**src/rtl/match_event_counter.sv**
```systemverilog
// Counts match episodes from the sequence detector, measures each episode's length,
// tracks the longest one and raises a sticky interrupt at a programmable episode count.
module match_event_counter #(
  parameter int CNT_W = 8,
  parameter int RUN_W = 8
) (
  input  logic             clk,
  input  logic             rstn,
  input  logic [1:0]       i_match,
  input  logic             i_clr,
  input  logic [CNT_W-1:0] i_thresh,
  input  logic             i_irq_ack,
  output logic [CNT_W-1:0] o_event_cnt,
  output logic [RUN_W-1:0] o_run_len,
  output logic [RUN_W-1:0] o_last_run,
  output logic [RUN_W-1:0] o_max_run,
  output logic             o_in_run,
  output logic             o_irq
);

  typedef enum logic [1:0] {
    IDLE = 2'b00,
    RUN  = 2'b01
  } state_t;

  localparam logic [CNT_W-1:0] CNT_MAX = {CNT_W{1'b1}};
  localparam logic [RUN_W-1:0] RUN_MAX = {RUN_W{1'b1}};

  state_t           state_q, state_d;
  logic [CNT_W-1:0] evt_q, evt_d;
  logic [RUN_W-1:0] run_q, run_d;
  logic [RUN_W-1:0] last_q, last_d;
  logic [RUN_W-1:0] max_q, max_d;
  logic             irq_q, irq_d;

  logic             match;
  logic             irq_set;
  logic [CNT_W-1:0] evt_inc;

  assign match   = |i_match;
  assign evt_inc = evt_q + 1'b1;

  always_ff @(posedge clk or negedge rstn) begin
    if (!rstn) begin
      state_q <= IDLE;
      evt_q   <= '0;
      run_q   <= '0;
      last_q  <= '0;
      max_q   <= '0;
      irq_q   <= 1'b0;
    end else begin
      state_q <= state_d;
      evt_q   <= evt_d;
      run_q   <= run_d;
      last_q  <= last_d;
      max_q   <= max_d;
      irq_q   <= irq_d;
    end
  end

  always_comb begin
    state_d = state_q;
    evt_d   = evt_q;
    run_d   = run_q;
    last_d  = last_q;
    max_d   = max_q;
    irq_set = 1'b0;

    if (i_clr) begin
      state_d = IDLE;
      evt_d   = '0;
      run_d   = '0;
      last_d  = '0;
      max_d   = '0;
    end else begin
      unique case (state_q)
        IDLE: begin
          run_d = '0;
          if (match) begin
            state_d = RUN;
            run_d   = {{(RUN_W-1){1'b0}}, 1'b1};
            // A saturated count does not increment, so it can never re-fire the interrupt.
            if (evt_q != CNT_MAX) begin
              evt_d   = evt_inc;
              irq_set = (i_thresh != '0) && (evt_inc == i_thresh);
            end
          end
        end
        RUN: begin
          if (match) begin
            if (run_q != RUN_MAX) run_d = run_q + 1'b1;
          end else begin
            state_d = IDLE;
            last_d  = run_q;
            if (run_q > max_q) max_d = run_q;
            run_d   = '0;
          end
        end
        default: state_d = IDLE;
      endcase
    end

    if (i_clr)          irq_d = 1'b0;
    else if (irq_set)   irq_d = 1'b1;
    else if (i_irq_ack) irq_d = 1'b0;
    else                irq_d = irq_q;
  end

  assign o_event_cnt = evt_q;
  assign o_run_len   = run_q;
  assign o_last_run  = last_q;
  assign o_max_run   = max_q;
  assign o_in_run    = (state_q == RUN);
  assign o_irq       = irq_q;

endmodule

```
**config.mk**
```make
export PLATFORM = asap7
export DESIGN_NAME = match_event_counter
export DESIGN_NICKNAME = d
export VERILOG_FILES = /design/src/rtl/match_event_counter.sv
export SDC_FILE = /design/constraint.sdc
export NUM_CORES = 1
export LEC_CHECK = 0
export ABC_AREA = 1
export BUFFER_PORTS_ARGS = -buffer_cell BUFx2_ASAP7_75t_R
export CAP_MARGIN = 40
export CORE_MARGIN = 1.2
export CORE_UTILIZATION = 25
export CORNER = TC
export DETAILED_ROUTE_END_ITERATION = 16
export GPL_TIMING_DRIVEN = 1
export SLEW_MARGIN = 20
export SYNTH_ARGS = -nofsm -noshare
export SYNTH_HDL_FRONTEND = slang
export SYNTH_SLANG_ARGS = --single-unit
```
**constraint.sdc**
```tcl
# times in ps, capacitances in fF
create_clock -name clk -period 375 [get_ports clk]
set_input_delay 93.75 -clock clk [delete_from_list [all_inputs] [get_ports clk]]
set_output_delay 93.75 -clock clk [all_outputs]
set_load 1 [all_outputs]
```
==> impl_results.md, run 1 <==
* Status: finished, final reports clean
* Slew Limit Fails at 0
* Sequential-to-total area share from yosys stat at 34.0%
* Pre-antenna DRT Iters at 4
* Pleak at 0.0342 uW
* Max-cap violations at 0
* Reg power frac at 34.2%
* Worst setup SP type: register
* Worst setup path category: reg -> reg
* YS warnings at 1
* Rows at 45
* Die W at 14.7 um
* Root Buffer: BUFx4
* CP max FO at 8
* Max H-tree Level at 2
* Initial drt markers at 35
* Area grow syn2layout at 19.6%
* Routed via count at 2539
* FMAX at 3200 MHz
* Register bit total from synthesis at 34
* Critical-path top delay cell: DFFASRHQNx1
* Layout fillers at 719
* Largest net degree at the start of global routing at 35
* Post-route setup TNS at 0 ps
* Reg-to-Reg End: o_max_run[7]
* First-pass GRT wire length at 1.17 mm
* DP Wirelength at 620 um
* GR Layer Usage M3 at 8.86%
* Commonest non-fill, non-tap cell in the layout: BUFx2
* DIE AREA at 217 sq um
* Min cycle time layout at 312 ps
* Clock-pin transition on the worst setup and hold timing paths at 21 ps
* GP Congestion at 0.533
* CTS Buffer Depth at 2
* Clock Latency Late Sink at 55 ps
* Residual DRC at 0
* Net Sw Power at 72.6 uW
* Asr flop ratio synth at 100%
* Final period util at 83.3%
* # IOs at 48
* M4 Track Usage GR at 1.38%
* Sw Share at 36.3%
* Nets@finish at 382
* Cell Chain, Critical Path: XOR2x2 > NOR2x1 > NAND3x1 > NOR2x1 > OAI21x1 > NAND3x1 > NAND2x1
* Slew margin rel. at 49.7%
* CP max stage delay at 93 ps
* Gr usage total at 4.32%
* Post-synthesis cell area at 38.0 sq um
* Yosys cell types at 29
* Pwr dens at 4410 mW/mm^2
* Routed WL at 740 um
* Congestion Overflow GR at 0
* Core Box Area at 149 sq um
* Cells after synthesis at 290
* Post-DRT Antenna Nets at 0
* Reg-to-Reg Start: o_run_len[1]
* Most frequent cells in the layout: BUFx2, NOR2x1, INVx1, DFFASRHQNx1, TIEHIx1
* Worst Hold Margin at 57.7 ps
* Worst R2R Setup Slack at 63 ps
* Clock skew at 2.95 ps
* Logic gate share of total power at 24.7%
* Setup crit end kind: register
* Ys flop type: DFFASRHQNx1
* CTS buffer count at 5
* Layout cell share with drive strength beyond 1 at 30.6%
* Routed len/inst at 1.61 um
* Critical Path RT at 412 ps
* Final setup viols at 0
* CTS Sinks at 34
* Final Hold Viols at 0
* Number of vias per cell at 5.53
* Initial core utilization at 25.5%
* CTS tree: done
* Resized Gates After CTS at 0
* Clock power frac at 41.1%
* Vias in the first global route at 2466
* Grt peak-use layer: M2
* Avg Inst Size Synth at 0.131 sq um
* Worst r2r path cells at 7
* Final antenna diode count at 0
* Data arrival time of the worst path at 350 ps
* Port buffer count at 47
* Worst vdd ir at 1.08 mV
* M2 Use GR at 9.00%
* Final core utilization at 30.5%
* DIE HEIGHT at 14.7 um
* Cell-internal power at 128 uW
* RSZ-0062 raised after global routing: false
* Slew @ Worst Pin at 161 ps
* Post-CTS setup buffer count at 0
* # hold bufs at CTS at 0
* Hold Path Class: in -> async
-- final cells by class --
cell class                      instances  area, sq um  share of cell area [%]
Clock buffer                            8        0.962                    2.12
Tie cell                               34         1.49                    3.28
Tap cell                               90         2.62                    5.78
Timing Repair Buffer                   52         3.86                    8.51
Sequential cell                        34         12.9                    28.4
Inverter                               53         2.57                    5.65
Multi-Input combinational cell        188         21.0                    46.3
-- metrics by stage --
stage | worst slack (ps) | std cells | cell area [sq um] | total power (uW)
finish | 62.6 | 459 | 45.4 | 200
global route | 54.0 | 459 | 45.4 | 207
CTS | 62.8 | 459 | 45.4 | 202
detailed placement | 60.6 | 451 | 44.4 | 120
global placement | 66.3 | 451 | 44.4 | 120
floorplan | 103 | 323 | 39.4 | 111
-- power by group through the flow --
stage | registers [uW] | clock network [uW] | logic (uW)
finish | 68.4 | 82.3 | 49.5
detailed placement | 70.4 | 0 | 50.0
global placement | 70.3 | 0 | 49.8
CTS | 68.5 | 83.4 | 50.2
global route | 68.6 | 86.4 | 52.4
floorplan | 68.5 | 0 | 42.5
-- critical path: cells and delay by family (launching register included) --
kind	cells	cell delay, ps
compound gates	1	60
flops	1	93
xor+xnor	1	48
simple gates	5	90
-- synthesized netlist by cell type, drive strengths merged, types with 2 or more instances --
cell type,n,area [sq um]
OR3,2,0.175
XOR2,13,2.10
OR4,2,0.204
BUF,14,1.44
NAND3,17,2.86
AO21,13,1.14
OA21,11,1.12
AND2,3,0.262
NOR3,2,0.321
DFFASRHQN,34,12.9
XNOR2,4,0.642
OAI21,26,3.03
AOI21,10,1.17
INV,53,2.57
NOR2,46,4.14
NAND2,36,3.38
-- metal layers --
layer / wire (um) / share of wire, %
M3: 359 / 49
M7: 0 / 0
M2: 303 / 41
M5: 36 / 4.9
M4: 40 / 5.4
M6: 0 / 0
-- cells by family (layout without fill, tap and decap cells) --
family                 count (synthesis)  after routing  synth area share [%]
AO/OA/AOI/OAI                         62             62                  17.7
XOR/XNOR                              17             17                  7.22
buffers and inverters                 67            113                  10.6
flip-flops                            34             34                  34.0
other                                  1             34                 0.115
AND/OR/NAND/NOR                      109            109                  30.4
-- worst max path at each step --
stage	startpoint	endpoint	slack, ps	depth (start not counted)
after global placement	o_run_len[1]	o_max_run[5]	66	7
after global routing	o_run_len[1]	o_max_run[7]	54	7
after CTS	o_run_len[1]	o_max_run[7]	63	7
after floorplan	o_event_cnt[1]	o_event_cnt[5]	103	7
final	o_run_len[1]	o_max_run[7]	63	7
after detailed placement	o_run_len[1]	o_max_run[7]	61	7
-- state kept, by name (all words and copies together) (netlist names) --
signal       count
o_event_cnt      8
o_last_run       8
o_max_run        8
o_run_len        8
o_irq            1
state_q          1
Power figures use the tool's default switching activity.
==> inputs of run 2 (changes only) <==
==> constraint.sdc (replaced) <==
# times in ps, capacitances in fF
create_clock -name clk -period 250 [get_ports clk]
set_input_delay 62.5 -clock clk [delete_from_list [all_inputs] [get_ports clk]]
set_output_delay 62.5 -clock clk [all_outputs]
set_load 1 [all_outputs]
==> impl_results.md, run 2 (synthesized netlist as in run 1, its figures left out) <==
* Clock skew at 3.19 ps (+0.242 ps)
* RSZ-0062 raised after global routing: true
* Rows at 45 (unchanged)
* Clock Latency Late Sink at 56 ps (about the same)
* Routed via count at 2871 (+13%)
* Post-DRT Antenna Nets at 0 (unchanged)
* Final setup margin at -12.1 ps (-74.7 ps)
* Final setup viols at 25 (+25)
* Worst vdd ir at 1.98 mV (+83%)
* Data arrival time of the worst path at 300 ps (-50 ps)
* Largest net degree at the start of global routing at 35 (unchanged)
* Gr usage total at 4.83% (+0.51 points)
* # hold bufs at CTS at 0 (unchanged)
* Post-route setup TNS at -143 ps (-143 ps)
* Worst setup path category: reg -> reg
* Residual DRC at 0 (unchanged)
* Worst Hold Path Cells at 3
* DIE AREA at 217 sq um (unchanged)
* Slew margin rel. at 50.1% (+0.35 points)
* CP max FO at 4 (-4)
* Min cycle time layout at 262 ps (-50.3 ps)
* Routed WL at 816 um (+10%)
* Final Hold Viols at 0 (unchanged)
* Worst Hold Margin at 27.2 ps (-30.5 ps)
* Max H-tree Level at 2 (unchanged)
* Final antenna diode count at 0 (unchanged)
* Initial core utilization at 25.5% (unchanged)
* DP Wirelength at 675 um (+8.9%)
* Setup crit end kind: register
* Area grow syn2layout at 46.5%
* GP Congestion at 0.569 (+6.8%)
* DIE HEIGHT at 14.7 um (unchanged)
* Placed cells at 499 (+11%)
* Pre-antenna DRT Iters at 4 (unchanged)
* Commonest non-fill, non-tap cell in the layout: BUFx3
* CTS Buffer Depth at 2 (unchanged)
* Pleak at 0.0566 uW (+65%)
* CTS buffer count at 5 (unchanged)
* Number of vias per cell at 5.30 (-4.2%)
* Final period util at 105% (+22 points)
* First-pass GRT wire length at 1.32 mm (+12%)
* Nets@finish at 465 (+22%)
* Failing checks: setup timing
* Initial drt markers at 24 (-31%)
* FMAX at 3820 MHz (+19%)
* Hold Path Class: in -> reg
* CTS tree: done
* Pwr dens at 5940 mW/mm^2 (+35%)
* Critical Path RT at 288 ps (-124 ps)
* Layout cell share with drive strength beyond 1 at 48.2% (+18 points)
* Routed len/inst at 1.51 um (-6.6%)
* Max-cap violations at 0 (unchanged)
* Congestion Overflow GR at 0 (unchanged)
* Die W at 14.7 um (unchanged)
* Worst setup SP type: register
* Slew @ Worst Pin at 160 ps (-1.13 ps)
* Vias in the first global route at 2785 (+13%)
* Status: complete, but fails checks
* Worst r2r path cells at 9 (+2)
* # IOs at 48 (unchanged)
* Port buffer count at 47 (unchanged)
* Slew Limit Fails at 0 (unchanged)
* Most frequent cells in the layout: BUFx3, NOR2x1, DFFASRHQNx1, TIEHIx1, BUFx6f
* Root Buffer: BUFx4
* Core Box Area at 149 sq um (unchanged)
* Layout fillers at 752 (+4.6%)
* Clock-pin transition on the worst setup and hold timing paths at 22 ps (about the same)
* CTS Sinks at 34 (unchanged)
* Finished Layout Cells at 542 (+18%)
[run 2: cell types whose count changed in the layout (fill, tap and decap cells not counted), sizes merged]
cell	before	now
INV	53	54
BUF	60	142
[run 2: stage by stage]
stage | worst slack, ps | cell area (sq um) | power (uW) | util, %
2_1_floorplan | -21.9 | 39.6 | 167 | -
3_3_place_gp | -15.1 | 49.1 | 199 | 33.0
3_5_place_dp | -17.3 | 49.1 | 200 | 33.0
4_1_cts | -10.7 | 52.7 | 330 | 35.4
5_1_grt | -20.3 | 55.6 | 344 | 37.3
6_report | -12.1 | 55.6 | 330 | 37.3
[run 2: final timing paths]
kind                              startpoint              to  slack, ps
min in group asynchronous               rstn  o_event_cnt[3]         31
worst min register to register         o_irq           o_irq         68
worst max-delay path            o_run_len[2]    o_max_run[5]        -12
worst max register to register  o_run_len[2]    o_max_run[5]        -12
max in group asynchronous               rstn    o_run_len[4]        185
worst min-delay path               i_irq_ack           o_irq         27
[run 2: where the power goes]
part           internal [uW]  total (uW)  switching [uW]  leakage (uW)
Sequential              96.6        99.9            3.32       0.00491
Clock                   59.3         118            59.1       0.00110
Combinational           51.0         112            61.1        0.0506
Total                    207         330             123        0.0566
[run 2: area by class of cell]
type	instances	area, sq um	share of cell area (%)
clock buffers	7	0.787	1.42
multi-input cells	188	21.7	39.0
tie cells	34	1.49	2.67
well taps	90	2.62	4.72
clock inverters	1	0.102	0.184
repair buffers	135	13.2	23.7
flip-flops and latches	34	12.9	23.2
inverters	53	2.86	5.14
[run 2: repair_timing]
item / in CTS / in global routing
pin swaps: 22 / 20
hold endpoints to repair: 0 / 0
setup buffers: 16 / 19
setup endpoints to repair: 39 / 45
gates resized for setup: 36 / 33
[run 2: routing by layer]
metal | global-route usage (%) | vias up | routed length [um] | share of wire (%)
M3 | 9.47 | 123 | 389 | 48
M7 | 0 | - | 0 | 0
M6 | 0 | 0 | 0 | 0
M5 | 1.50 | 0 | 26 | 3.2
M1 | - | 1176 | - | -
M4 | 1.68 | 32 | 73 | 8.9
M2 | 10.9 | 1540 | 326 | 40
[run 2: worst max-delay path, cell delays in order, from the launching register on]
cell and delay (ps):
DFFASRHQNx1 63, BUFx3 26, XOR2x2 34, NOR2x1 13, NAND3x1 21, NOR2x2 16
OAI21x1 20, BUFx6f 24, NAND3x1 11, NAND2x1 13
